This run uses the IHP SG13G2 PDK with a modified .lib file. The gates' delay, capacitance and power values were changed, so the results differ from those of the original IHP SG13G2. The other PDK files (.lef, .gds, wire RC) are unchanged.

**src/rtl/pipe_pkg.sv**
```systemverilog
// Shared pipeline constants for decode and execute: opcodes, funct codes, field positions, NOP.
// Used by id_stage (optional same-edge write-back bypass: ID_WB_BYPASS_EN) and the EXE stage.
package pipe_pkg;

    typedef logic [5:0] opcode_t;
    typedef logic [5:0] funct_t;
    typedef logic [4:0] reg_addr_t;

    localparam opcode_t OP_RTYPE = 6'd0;
    localparam opcode_t OP_J     = 6'd2;
    localparam opcode_t OP_BEQ   = 6'd4;
    localparam opcode_t OP_ADDI  = 6'd8;
    localparam opcode_t OP_LW    = 6'd35;
    localparam opcode_t OP_SW    = 6'd43;

    localparam funct_t FN_ADD = 6'h20;
    localparam funct_t FN_SUB = 6'h22;
    localparam funct_t FN_AND = 6'h24;
    localparam funct_t FN_OR  = 6'h25;
    localparam funct_t FN_SLT = 6'h2A;

    localparam int OP_LSB  = 26;
    localparam int RS_LSB  = 21;
    localparam int RT_LSB  = 16;
    localparam int RD_LSB  = 11;
    localparam int IMM_LSB = 0;
    localparam int IMM_W   = 16;

    localparam logic [31:0] NOP = 32'd0;

    // Opcodes whose rt field is a source operand rather than a destination.
    function automatic logic reads_rt(input opcode_t op);
        return (op == OP_RTYPE) || (op == OP_BEQ) || (op == OP_SW);
    endfunction

endpackage

```
**src/rtl/id_stage_if.sv**
```systemverilog
// Decode-stage bus: fetch/write-back/branch inputs and the registered EXE-side outputs.
interface id_stage_if;
    logic        [31:0] Instruction_ID;
    logic               Wb_en;
    logic        [4:0]  Wb_addr;
    logic signed [31:0] Wb_data;
    logic               branch;
    logic        [31:0] Instruction_EXE;
    logic signed [31:0] Read_data1;
    logic signed [31:0] Read_data2;
    logic signed [31:0] Sign_extend;
    logic               stall;

    modport master (
        output Instruction_ID, Wb_en, Wb_addr, Wb_data, branch,
        input  Instruction_EXE, Read_data1, Read_data2, Sign_extend, stall
    );

    modport slave (
        input  Instruction_ID, Wb_en, Wb_addr, Wb_data, branch,
        output Instruction_EXE, Read_data1, Read_data2, Sign_extend, stall
    );
endinterface

```
**src/rtl/regfile.sv**
```systemverilog
// 32-entry GPR file: two asynchronous read ports, one synchronous write port, r0 hardwired to zero.
module regfile
    import pipe_pkg::*;
#(
    parameter int DATA_W = 32
) (
    input  logic                     clk,
    input  logic                     reset,
    input  reg_addr_t                ra1,
    input  reg_addr_t                ra2,
    input  logic                     we,
    input  reg_addr_t                wa,
    input  logic signed [DATA_W-1:0] wd,
    output logic signed [DATA_W-1:0] rd1,
    output logic signed [DATA_W-1:0] rd2
);

    logic signed [DATA_W-1:0] gpr [32];

    always_ff @(posedge clk or negedge reset) begin
        if (!reset) begin
            for (int i = 0; i < 32; i++) gpr[i] <= '0;
        end else if (we && (wa != 5'd0)) begin
            gpr[wa] <= wd;
        end
    end

    assign rd1 = (ra1 == 5'd0) ? '0 : gpr[ra1];
    assign rd2 = (ra2 == 5'd0) ? '0 : gpr[ra2];

endmodule

```
**src/rtl/id_stage.sv**
```systemverilog
// Instruction decode stage: register read, sign extension, load-use stall and flush bubbles.
// Optional ID_WB_BYPASS_EN: a same-edge write-back to rs/rt is captured instead of the old GPR value.
module id_stage
    import pipe_pkg::*;
(
    input logic        clk,
    input logic        reset,
    id_stage_if.slave  bus
);

    localparam int DATA_W = 32;

    reg_addr_t                rs_p0;
    reg_addr_t                rt_p0;
    opcode_t                  op_p0;
    opcode_t                  ex_op;
    reg_addr_t                ex_rt;
    logic signed [DATA_W-1:0] rf_rd1_p0;
    logic signed [DATA_W-1:0] rf_rd2_p0;
    logic signed [DATA_W-1:0] rd1_p0;
    logic signed [DATA_W-1:0] rd2_p0;
    logic signed [DATA_W-1:0] sext_p0;
    logic                     stall_p0;
    logic                     bubble_p0;

    logic        [31:0]       instr_p1;
    logic signed [DATA_W-1:0] rd1_p1;
    logic signed [DATA_W-1:0] rd2_p1;
    logic signed [DATA_W-1:0] sext_p1;

    function automatic logic signed [DATA_W-1:0] sign_ext(input logic [IMM_W-1:0] imm);
        return {{(DATA_W-IMM_W){imm[IMM_W-1]}}, imm};
    endfunction

    // Stage p0: decode fields, register read, hazard detection
    assign rs_p0 = bus.Instruction_ID[RS_LSB +: 5];
    assign rt_p0 = bus.Instruction_ID[RT_LSB +: 5];
    assign op_p0 = bus.Instruction_ID[OP_LSB +: 6];
    assign ex_op = instr_p1[OP_LSB +: 6];
    assign ex_rt = instr_p1[RT_LSB +: 5];

    regfile #(.DATA_W(DATA_W)) u_regfile (
        .clk   (clk),
        .reset (reset),
        .ra1   (rs_p0),
        .ra2   (rt_p0),
        .we    (bus.Wb_en),
        .wa    (bus.Wb_addr),
        .wd    (bus.Wb_data),
        .rd1   (rf_rd1_p0),
        .rd2   (rf_rd2_p0)
    );

`ifdef ID_WB_BYPASS_EN
    assign rd1_p0 = (bus.Wb_en && bus.Wb_addr != 5'd0 && bus.Wb_addr == rs_p0) ? bus.Wb_data : rf_rd1_p0;
    assign rd2_p0 = (bus.Wb_en && bus.Wb_addr != 5'd0 && bus.Wb_addr == rt_p0) ? bus.Wb_data : rf_rd2_p0;
`else
    assign rd1_p0 = rf_rd1_p0;
    assign rd2_p0 = rf_rd2_p0;
`endif

    assign sext_p0 = sign_ext(bus.Instruction_ID[IMM_LSB +: IMM_W]);

    // A nop in decode never stalls, even though its rs/rt fields read as r0.
    assign stall_p0 = (ex_op == OP_LW) && (ex_rt != 5'd0) && (bus.Instruction_ID != NOP) &&
                      ((ex_rt == rs_p0) || ((ex_rt == rt_p0) && reads_rt(op_p0)));
    assign bubble_p0 = bus.branch || stall_p0;

    // Stage p1: ID/EXE pipeline register
    always_ff @(posedge clk or negedge reset) begin
        if (!reset) begin
            instr_p1 <= NOP;
            rd1_p1   <= '0;
            rd2_p1   <= '0;
            sext_p1  <= '0;
        end else if (bubble_p0) begin
            instr_p1 <= NOP;
            rd1_p1   <= '0;
            rd2_p1   <= '0;
            sext_p1  <= '0;
        end else begin
            instr_p1 <= bus.Instruction_ID;
            rd1_p1   <= rd1_p0;
            rd2_p1   <= rd2_p0;
            sext_p1  <= sext_p0;
        end
    end

    assign bus.Instruction_EXE = instr_p1;
    assign bus.Read_data1      = rd1_p1;
    assign bus.Read_data2      = rd2_p1;
    assign bus.Sign_extend     = sext_p1;
    assign bus.stall           = stall_p0;

endmodule

```
**src/flat_wrapper.sv**
```systemverilog
// flat-port wrapper written by rule: the top's interface ports become plain ports
module id_stage_flat import pipe_pkg::*;
  (clk, reset, bus_Instruction_ID, bus_Wb_en, bus_Wb_addr, bus_Wb_data, bus_branch, bus_Instruction_EXE, bus_Read_data1, bus_Read_data2, bus_Sign_extend, bus_stall);
  id_stage_if bus_i ();
  input logic clk;
  input logic reset;
  input wire logic [$bits(bus_i.Instruction_ID)-1:0] bus_Instruction_ID;
  input wire logic [$bits(bus_i.Wb_en)-1:0] bus_Wb_en;
  input wire logic [$bits(bus_i.Wb_addr)-1:0] bus_Wb_addr;
  input wire logic [$bits(bus_i.Wb_data)-1:0] bus_Wb_data;
  input wire logic [$bits(bus_i.branch)-1:0] bus_branch;
  output wire logic [$bits(bus_i.Instruction_EXE)-1:0] bus_Instruction_EXE;
  output wire logic [$bits(bus_i.Read_data1)-1:0] bus_Read_data1;
  output wire logic [$bits(bus_i.Read_data2)-1:0] bus_Read_data2;
  output wire logic [$bits(bus_i.Sign_extend)-1:0] bus_Sign_extend;
  output wire logic [$bits(bus_i.stall)-1:0] bus_stall;
  assign bus_i.Instruction_ID = bus_Instruction_ID;
  assign bus_i.Wb_en = bus_Wb_en;
  assign bus_i.Wb_addr = bus_Wb_addr;
  assign bus_i.Wb_data = bus_Wb_data;
  assign bus_i.branch = bus_branch;
  assign bus_Instruction_EXE = bus_i.Instruction_EXE;
  assign bus_Read_data1 = bus_i.Read_data1;
  assign bus_Read_data2 = bus_i.Read_data2;
  assign bus_Sign_extend = bus_i.Sign_extend;
  assign bus_stall = bus_i.stall;
  id_stage u_core (.clk(clk), .reset(reset), .bus(bus_i));
endmodule
```
**config.mk**
```make
export PLATFORM = ihp-sg13g2
export DESIGN_NAME = id_stage_flat
export DESIGN_NICKNAME = d
export VERILOG_FILES = /design/src/rtl/pipe_pkg.sv /design/src/rtl/id_stage_if.sv /design/src/rtl/regfile.sv /design/src/rtl/id_stage.sv /design/src/flat_wrapper.sv
export SDC_FILE = /design/constraint.sdc
export NUM_CORES = 2
export LEC_CHECK = 0
export ABC_AREA = 1
export BUFFER_PORTS_ARGS = -buffer_cell sg13g2_buf_4
export CAP_MARGIN = 40
export CORE_AREA = 20 20 477 480
export CTS_BUF_LIST = sg13g2_buf_8
export DETAILED_ROUTE_END_ITERATION = 10
export DIE_AREA = 0 0 497 500
export LIB_FILES = /design/modified/sg13g2_stdcell_typ_1p20V_25C.lib
export PLACE_DENSITY = 0.74
export SETUP_SLACK_MARGIN = 0.15
export SLEW_MARGIN = 15
export SYNTH_ARGS = -nofsm -noshare
export SYNTH_HDL_FRONTEND = slang
export SYNTH_SLANG_ARGS = --single-unit
```
**constraint.sdc**
```tcl
create_clock -name clk -period 3.15 [get_ports clk]
set_clock_uncertainty 0.2 [all_clocks]
set_input_delay 0.315 -clock clk [delete_from_list [all_inputs] [get_ports clk]]
set_output_delay 0.315 -clock clk [all_outputs]
set_load 0.05 [all_outputs]
```
**ihp-sg13g2_excerpts/config.mk**
```make
# Excerpt of ihp-sg13g2/config.mk
# A value set with ?= is a default, which the design's own settings replace.
export DONT_USE_CELLS += \
sg13g2_lgcp_1 \
sg13g2_sighold \
sg13g2_slgcp_1 \
sg13g2_dfrbp_2
export IO_PLACER_V ?= Metal2
export IO_PLACER_H ?= Metal3
export CORE_MARGIN ?= 17.5
export PLACE_DENSITY ?= 0.65
export MIN_ROUTING_LAYER    ?= Metal2
export MAX_ROUTING_LAYER    ?= Metal5
```
**ihp-sg13g2_excerpts/tech.lef**
```lef
# Excerpt of ihp-sg13g2/lef/sg13g2_tech.lef
LAYER Metal2
  TYPE ROUTING ;
  DIRECTION VERTICAL ;
  PITCH 0.48 ;
  WIDTH 0.20 ;
END Metal2
LAYER Metal3
  TYPE ROUTING ;
  DIRECTION HORIZONTAL ;
  PITCH 0.42 ;
  WIDTH 0.20 ;
END Metal3
LAYER Metal4
  TYPE ROUTING ;
  DIRECTION VERTICAL ;
  PITCH 0.48 ;
  WIDTH 0.20 ;
END Metal4
LAYER Metal5
  TYPE ROUTING ;
  DIRECTION HORIZONTAL ;
  PITCH 0.42 ;
  WIDTH 0.20 ;
END Metal5
# Excerpt of ihp-sg13g2/lef/sg13g2_stdcell.lef
SITE CoreSite
  CLASS CORE ;
  SIZE 0.48 BY 3.78 ;
END CoreSite
```
**ihp-sg13g2_excerpts/setRC.tcl**
```tcl
# Excerpt of ihp-sg13g2/setRC.tcl
# Resistance in kohm and capacitance in pF, per um of wire. Final timing uses extracted values instead.
set_layer_rc -layer Metal2 -resistance 2.53519E-03 -capacitance 1.69121E-04
set_layer_rc -layer Metal3 -resistance 1.54329E-03 -capacitance 1.82832E-04
set_layer_rc -layer Metal4 -resistance 6.31424E-04 -capacitance 1.66454E-04
set_layer_rc -layer Metal5 -resistance 6.84051E-04 -capacitance 8.57431E-05
set_wire_rc -signal -resistance 2.07259E-03 -capacitance 1.73072E-04
set_wire_rc -clock -resistance 2.48603E-03 -capacitance 1.44812E-04
```
**ihp-sg13g2_excerpts/modified/cells.lib**
```liberty
/* modified .lib (not the original values) */
/* Excerpt of the modified library that the flow read. Cells: for some kinds of gate, the type with
   the most instances after synthesis. Some cells of the worst setup path after synthesis are
   included. Delay tables are given for some arcs of that path, cut to the rows and columns near its
   slews and loads. The other tables are samples, cut to their first index points. Everything else
   is left out. */
/* /design/modified/sg13g2_stdcell_typ_1p20V_25C.lib (modified) */
library (sg13g2_stdcell_typ_1p20V_25C) {
  delay_model : table_lookup;
  capacitive_load_unit (1,pf);
  leakage_power_unit : "1pW";
  time_unit : "1ns";
  voltage_unit : "1V";
  nom_voltage : 1.2;
  power_lut_template (POWER_7x7ds1) {
    variable_1 : input_transition_time;
    variable_2 : total_output_net_capacitance;
  }
  lu_table_template (TIMING_DELAY_7x7ds1) {
    variable_1 : input_net_transition;
    variable_2 : total_output_net_capacitance;
  }
  power_lut_template (passive_POWER_7x1ds1) {
    variable_1 : input_transition_time;
  }
  cell (sg13g2_a21oi_1) {
    area : 9.072;
    cell_leakage_power : 240.402;
    pin (Y) {
      direction : "output";
      function : "!((A1*A2)+B1)";
      max_capacitance : 0.3;
      timing () {
        related_pin : "A1";
        timing_sense : negative_unate;
        timing_type : combinational;
        cell_rise (TIMING_DELAY_7x7ds1) {
          index_1 ("0.0186, 0.0966, 0.174");
          index_2 ("0.001, 0.0234");
          values ( \
            "0.0379973, 0.144749", \
            "0.0588447, 0.171041", \
            "0.0702566, 0.193146" \
          );
        }
      }
      internal_power () {
        related_pin : "B1";
        rise_power (POWER_7x7ds1) {
          index_1 ("0.0186, 0.0966");
          index_2 ("0.001, 0.0234, 0.039");
          values ( \
            "0.00390246, 0.00468108, 0.00460926", \
            "0.00379902, 0.00424802, 0.0043316" \
          );
        }
      }
    }
    pin (A1) {
      direction : "input";
      capacitance : 0.00313448;
    }
    pin (A2) {
      direction : "input";
      capacitance : 0.00317147;
    }
    pin (B1) {
      direction : "input";
      capacitance : 0.00299342;
    }
  }
  cell (sg13g2_and2_1) {
    area : 9.072;
    cell_leakage_power : 163.756;
    pin (X) {
      direction : "output";
      function : "(A*B)";
      max_capacitance : 0.3;
      timing () {
        related_pin : "A";
        timing_sense : positive_unate;
        timing_type : combinational;
        cell_rise (TIMING_DELAY_7x7ds1) {
          index_1 ("0.0186, 0.0966, 0.174");
          index_2 ("0.001, 0.0234");
          values ( \
            "0.0563529, 0.11482", \
            "0.0837141, 0.143008", \
            "0.101669, 0.161666" \
          );
        }
      }
    }
    pin (A) {
      direction : "input";
      capacitance : 0.00279682;
    }
    pin (B) {
      direction : "input";
      capacitance : 0.00278973;
    }
  }
  cell (sg13g2_buf_16) {
    area : 45.36;
    pin (X) {
      direction : "output";
      function : "A";
      max_capacitance : 4.8;
      timing () {
        related_pin : "A";
        timing_sense : positive_unate;
        timing_type : combinational;
        cell_fall (TIMING_DELAY_7x7ds1) {
          index_1 ("0.0186, 0.0966, 0.174");
          index_2 ("0.001, 0.3744");
          values ( \
            "0.0681727, 0.139925", \
            "0.10817, 0.181319", \
            "0.134726, 0.210081" \
          );
        }
      }
    }
    pin (A) {
      direction : "input";
      capacitance : 0.0233584;
    }
  }
  cell (sg13g2_buf_2) {
    area : 9.072;
    cell_leakage_power : 368.536;
    pin (X) {
      direction : "output";
      function : "A";
      max_capacitance : 0.6;
    }
    pin (A) {
      direction : "input";
      capacitance : 0.00358839;
    }
  }
  cell (sg13g2_dfrbpq_1) {
    area : 48.9888;
    cell_leakage_power : 990.401;
    pin (Q) {
      direction : "output";
      function : "IQ";
      max_capacitance : 0.3;
      timing () {
        related_pin : "CLK";
        timing_sense : non_unate;
        timing_type : rising_edge;
        cell_rise (TIMING_DELAY_7x7ds1) {
          index_1 ("0.0186, 0.0966");
          index_2 ("0.001, 0.0234, 0.039");
          values ( \
            "0.107855, 0.152874, 0.182762", \
            "0.133779, 0.179194, 0.209162" \
          );
        }
      }
    }
    pin (CLK) {
      direction : "input";
      capacitance : 0.00393295;
      internal_power () {
        rise_power (passive_POWER_7x1ds1) {
          index_1 ("0.0186, 0.0966");
          values ( \
            "0.0194424, 0.0187625" \
          );
        }
      }
    }
    pin (D) {
      direction : "input";
      capacitance : 0.00201586;
    }
    pin (RESET_B) {
      direction : "input";
      capacitance : 0.00722306;
    }
    ff (IQ,IQN) {
      clear : "RESET_B'";
      clocked_on : "CLK";
      next_state : "D";
    }
  }
  cell (sg13g2_inv_1) {
    area : 5.4432;
    cell_leakage_power : 105.845;
    pin (Y) {
      direction : "output";
      function : "!(A)";
      max_capacitance : 0.3;
    }
    pin (A) {
      direction : "input";
      capacitance : 0.00332624;
    }
  }
  cell (sg13g2_inv_4) {
    area : 10.8864;
    pin (Y) {
      direction : "output";
      function : "!(A)";
      max_capacitance : 1.2;
      timing () {
        related_pin : "A";
        timing_sense : negative_unate;
        timing_type : combinational;
        cell_fall (TIMING_DELAY_7x7ds1) {
          index_1 ("0.0186, 0.0966");
          index_2 ("0.001, 0.0936");
          values ( \
            "0.0148008, 0.065624", \
            "0.0291021, 0.107086" \
          );
        }
      }
    }
    pin (A) {
      direction : "input";
      capacitance : 0.0130165;
    }
  }
  cell (sg13g2_nand2_1) {
    area : 7.2576;
    cell_leakage_power : 126.743;
    pin (Y) {
      direction : "output";
      function : "!(A*B)";
      max_capacitance : 0.3;
      timing () {
        related_pin : "B";
        timing_sense : negative_unate;
        timing_type : combinational;
        cell_fall (TIMING_DELAY_7x7ds1) {
          index_1 ("0.0186, 0.0966");
          index_2 ("0.001, 0.0234");
          values ( \
            "0.0315548, 0.115358", \
            "0.053725, 0.148554" \
          );
        }
      }
    }
    pin (A) {
      direction : "input";
      capacitance : 0.00323224;
    }
    pin (B) {
      direction : "input";
      capacitance : 0.00333549;
    }
  }
  cell (sg13g2_nor2_1) {
    area : 7.2576;
    cell_leakage_power : 116.093;
    pin (Y) {
      direction : "output";
      function : "!(A+B)";
      max_capacitance : 0.3;
      internal_power () {
        related_pin : "B";
        rise_power (POWER_7x7ds1) {
          index_1 ("0.0186, 0.0966, 0.174");
          index_2 ("0.001, 0.0234, 0.039");
          values ( \
            "0.00362848, 0.00430715, 0.00431122", \
            "0.00349298, 0.0038957, 0.0039534", \
            "0.00374328, 0.00385977, 0.0038907" \
          );
        }
      }
    }
    pin (A) {
      direction : "input";
      capacitance : 0.00389207;
    }
    pin (B) {
      direction : "input";
      capacitance : 0.0037364;
    }
  }
  cell (sg13g2_nor2b_2) {
    area : 12.7008;
    pin (Y) {
      direction : "output";
      function : "!(A+!B_N)";
      max_capacitance : 0.6;
      timing () {
        related_pin : "A";
        timing_sense : negative_unate;
        timing_type : combinational;
        cell_rise (TIMING_DELAY_7x7ds1) {
          index_1 ("0.0186, 0.0966");
          index_2 ("0.001, 0.0468");
          values ( \
            "0.0230414, 0.125189", \
            "0.038479, 0.151682" \
          );
        }
      }
    }
    pin (A) {
      direction : "input";
      capacitance : 0.00725971;
    }
    pin (B_N) {
      direction : "input";
      capacitance : 0.003431;
    }
  }
  cell (sg13g2_o21ai_1) {
    area : 9.072;
    cell_leakage_power : 246.948;
    pin (Y) {
      direction : "output";
      function : "!((A1+A2)*B1)";
      max_capacitance : 0.3;
      timing () {
        related_pin : "A1";
        timing_sense : negative_unate;
        timing_type : combinational;
        cell_rise (TIMING_DELAY_7x7ds1) {
          index_1 ("0.0186, 0.0966, 0.174");
          index_2 ("0.001, 0.0234, 0.039");
          values ( \
            "0.0655047, 0.219154, 0.324364", \
            "0.0934413, 0.250911, 0.356399", \
            "0.111606, 0.27809, 0.383963" \
          );
        }
      }
    }
    pin (A1) {
      direction : "input";
      capacitance : 0.00377614;
    }
    pin (A2) {
      direction : "input";
      capacitance : 0.00374147;
    }
    pin (B1) {
      direction : "input";
      capacitance : 0.00359479;
    }
  }
  cell (sg13g2_or2_1) {
    area : 9.072;
    cell_leakage_power : 240.131;
    pin (X) {
      direction : "output";
      function : "(A+B)";
      max_capacitance : 0.3;
      timing () {
        related_pin : "A";
        timing_sense : positive_unate;
        timing_type : combinational;
        cell_rise (TIMING_DELAY_7x7ds1) {
          index_1 ("0.0186, 0.0966, 0.174");
          index_2 ("0.001, 0.0234, 0.039");
          values ( \
            "0.038893, 0.0844153, 0.114384", \
            "0.064536, 0.110419, 0.140425", \
            "0.0810729, 0.127556, 0.157533" \
          );
        }
      }
    }
    pin (A) {
      direction : "input";
      capacitance : 0.00266625;
    }
    pin (B) {
      direction : "input";
      capacitance : 0.00248089;
    }
  }
  cell (sg13g2_xnor2_1) {
    area : 14.5152;
    cell_leakage_power : 297.994;
    pin (Y) {
      direction : "output";
      function : "!(A^B)";
      max_capacitance : 0.3;
      timing () {
        related_pin : "A";
        timing_sense : non_unate;
        timing_type : combinational;
        cell_rise (TIMING_DELAY_7x7ds1) {
          index_1 ("0.0186, 0.0966");
          index_2 ("0.001, 0.0234");
          values ( \
            "0.0511323, 0.17523", \
            "0.0770215, 0.205468" \
          );
        }
      }
    }
    pin (A) {
      direction : "input";
      capacitance : 0.00539692;
    }
    pin (B) {
      direction : "input";
      capacitance : 0.00488478;
    }
  }
}
```
The following results are with the modified .lib, not the original.
# Cells and area after synthesis, for the excerpt's cell types
# synth_cells_by_type
cell,count,total_area_um2
nor2_1,1793,13012.9
a21oi_1,1705,15467.8
nand2_1,1236,8970.4
dfrbpq_1,1088,53299.8
inv_1,547,2977.4
buf_2,339,3075.4
o21ai_1,263,2385.9
nor2b_2,38,482.6
buf_16,7,317.5
xnor2_1,7,101.6
and2_1,4,36.3
or2_1,3,27.2
inv_4,2,21.8
types not in the excerpt (18),1315,13878.0
total,8347,114054.6

# Cell delays on the worst setup path before layout
# Ideal clock, no wire load.
# synth_launch
path_type,input -> register
port_arrival_ns,0.3150
# synth_path_arcs
cell,pins,edges,in_slew_ns,output_load_pF,arc_delay_ns
buf_8,A->X,fall->fall,0.0000,0.0469,0.0759
nor2_2,A->Y,fall->rise,0.0350,0.0119,0.0582
buf_8,A->X,rise->rise,0.0511,0.0408,0.0943
inv_4,A->Y,rise->fall,0.0377,0.0229,0.0319
nor2_2,A->Y,fall->rise,0.0243,0.0068,0.0440
nand2_1,B->Y,rise->fall,0.0373,0.0070,0.0600
nor2_2,B->Y,fall->rise,0.0488,0.0064,0.0425
nand2_2,A->Y,rise->fall,0.0379,0.0062,0.0404
nand2_2,A->Y,fall->rise,0.0310,0.0074,0.0298
nor2_2,A->Y,rise->fall,0.0310,0.0571,0.0721
nor2b_2,A->Y,fall->rise,0.0749,0.0260,0.0942
nand2_2,A->Y,rise->fall,0.0968,0.0115,0.0690
buf_8,A->X,fall->fall,0.0532,0.0762,0.1147
buf_16,A->X,fall->fall,0.0481,0.0703,0.0967
nor2_2,B->Y,fall->rise,0.0323,0.0020,0.0284
# synth_capture
t_arrival_ns,1.2670
t_required_ns,2.8697
path_slack_ns,1.6027

The following results are with the modified .lib, not the original.
==> impl_metrics.yaml <==
die:
  die_x_um: 497
  nWellTaps: 0
  fp.dieH_um: 500
  dieArea_um2: 249000
  row_count: 120
  initial_utilization_pct: 55.1
  io_pins: 202
  core_um2: 207000
flow_run:
  cap_violations: 0
detailed_routing:
  drc: 0
  metal3_length_mm: 155
  avgViaCountPerCell: 6.94
  metal4WireLength_mm: 35.2
  dr.pass1.iters: 5
  drt_iter0_markers: 5842
  drt-metal2-wl_mm: 147
  wl_mm: 339
  dr_total_vias: 64698
  top_layer_used: "Metal5"
  ant_nets: 0
  wl_per_cell_um: 36.4
synth:
  ys_seq_area_share_pct: 46.7
  ys_ff_latch: 1088
  synth.distinct_cells: 31
  yosysTopAreaCellShare_pct: 46.7
  yosys_warnings: 1
  synthesis.nets: 8420
  yosys.area.top_type: "dfrbpq_1"
  syn_area_um2: 114000
  syn_inst: 8347
  synthFlopType: "dfrbpq_1"
  synthTopCellsByArea: "dfrbpq_1 (47%), a21oi_1 (14%), nor2_1 (11%)"
  synth_area_per_cell_um2: 13.7
worst_hold_path:
  hp-class: "flip-flop to flip-flop"
sta:
  worst_pin_slew_ns: 0.833
  fin_crit_ns: 2.65
  maxClockFrequency_ghz: 0.377
  hold_ws_ns: 0.0166
  maxSlewHeadroom_pct: 66.8
  period_share_pct: 84.1
  fin_setup_tns_ns: 0
  final_max_slew_viol_count: 0
  finalSetupViolCount: 0
  hold_violations: 0
  drv_fanout: 1
  grt_setup_unrepaired: "no"
finish:
  drive_gt1_share_pct: 6.68
  nets: 9388
  final_cell_mix: "nor2_1 (1793), a21oi_1 (1705), nand2_1 (1236)"
  multiInputGateArea_um2: 49200
  fill_cells: 11228
  regArea_um2: 53300
  stdcell_count: 9322
  final_common_cell: "nor2_1"
  area_growth_pct: 8.71
pwr:
  p_comb_share_pct: 12.0
  p_int_uw: 46800
  power_density_nw_per_um2: 456
  power.leakage_uw: 9.23
  switching_power_uw: 9730
  ir_worst_vdd_uv: 20900
  power_frac_seq_pct: 70.0
  clock_power_share_pct: 18.0
  p_sw_share_pct: 17.2
  power_uw: 56500
grt:
  grt_max_degree: 17
  grt_pass1_wl_mm: 489
  grt_overflow: 0
  grtUsageTotal_pct: 17.1
  antenna_found_initial: 8
  grt_pass1_vias: 59867
clocking:
  cts-htree-levels: 5
  root_buffer: "buf_8"
  clk_latency_ns: 0.58
  clock-sinks: 1088
  max-clock-path-buffers: 4
  cts_resized: 0
  numCtsBuffers: 185
  cts_tree: "done"
  clk_pin_slew_worst_paths_ns: 0.04
placement:
  port-buffer-count: 201
  gp_congestion: 0.572
  dp_cells: 9034
  dp_hpwl_mm: 262
status:
  status: "finished, violations left"
  violations: "max-fanout violations"
critical_path:
  crit_arrival_ns: 2.91
  worstSetupEndpointType: "flip-flop"
  crit_fanout: 8
  critical_path_required_ns: 3.41
  crit_type: "input port to flip-flop"
  startpoint_type: "input port"
## synth_stat cells, drive strengths merged (2+ instances only)
| master | count |
|---|---|
| nand3 | 136 |
| a21o | 18 |
| dfrbpq | 1088 |
| and2 | 4 |
| nand2b | 173 |
| a22oi | 106 |
| inv | 556 |
| a221oi | 2 |
| nor2b | 243 |
| nor3 | 230 |
| nor2 | 1824 |
| nand2 | 1243 |
| a21oi | 1705 |
| buf | 742 |
| xnor2 | 7 |
| o21ai | 263 |
| or2 | 3 |
## critical path: stages
cell	delay, ns
dlygate4sd3_1	0.42
buf_4	0.13
inv_1	0.11
nand3_1	0.20
dlygate4sd3_1	0.52
nor2_1	0.40
buf_2	0.32
buf_1	0.35
nor2_1	0.07
a21oi_1	0.07
## timing repair
item | in CTS | in global routing
endpoints found under the hold margin | 664 | 0
hold buffers | 94 | 0
setup buffers | 0 | 0
## power groups by stage
| stage | sequential (uW) | combinational (uW) | clock, uW |
|---|---|---|---|
| 2_1_floorplan | 39500 | 4740 | 0 |
| 6_report | 39500 | 6790 | 10200 |
| 5_1_grt | 39700 | 7330 | 10600 |
| 3_5_place_dp | 39800 | 6520 | 0 |
| 4_1_cts | 39500 | 6640 | 10100 |
| 3_3_place_gp | 39800 | 6340 | 0 |
## logic make-up after synthesis
| logic type | share of synthesized area, % |
|---|---|
| buffers and inverters | 10.2 |
| DFF | 46.7 |
| xor gates and xnor gates | 0.102 |
| AOI/OAI and AO/OA | 16.9 |
| and+or+nand+nor | 26.1 |
## path summary, 6_finish.rpt
kind                            cells past startpoint  slack (ns)                      startpoint                         to
worst max-delay path                               10        0.50                  bus_Wb_addr[3]  u_core.u_regfile.gpr[313]
worst min-delay path                                2        0.02        u_core.u_regfile.gpr[15]   u_core.u_regfile.gpr[15]
worst max register to register                     10        1.20  u_core.bus.Instruction_EXE[18]  u_core.bus.Read_data2[20]
worst min register to register                      2        0.02        u_core.u_regfile.gpr[15]   u_core.u_regfile.gpr[15]
max in group asynchronous                           6        1.26                           reset  u_core.u_regfile.gpr[226]
min in group asynchronous                           2        0.23                           reset  u_core.u_regfile.gpr[975]
## sequential cells by signal, summed over array words and instances (netlist names)
signal	count
u_core.u_regfile.gpr	992
u_core.bus.Read_data1	32
u_core.bus.Read_data2	32
u_core.bus.Instruction_EXE	24
u_core.bus.Sign_extend	8
## routing by layer
metal	vias up	GRT usage [%]
Metal5	-	0.179
Metal3	4223	28.2
Metal1	29612	-
Metal2	30649	39.5
Metal4	214	1.68
## metrics by stage
stage	setup slack [ns]	utilization (%)	area [um2]
floorplan	1.60	-	114000
finish	0.499	59.9	124000
global route	0.517	59.9	124000
detailed placement	0.591	56.9	118000
CTS	0.681	59.9	124000
global placement	0.608	56.9	118000
## layout make-up
cell class / instances / area share, %
antenna: 1 / 0.00439
clock buffer: 193 / 3.67
inverter: 556 / 2.46
multi-input combinational: 5961 / 39.7
sequential: 1088 / 43.0
timing repair buffer: 1523 / 11.2
No activity file was read; power rests on OpenSTA's default activity.
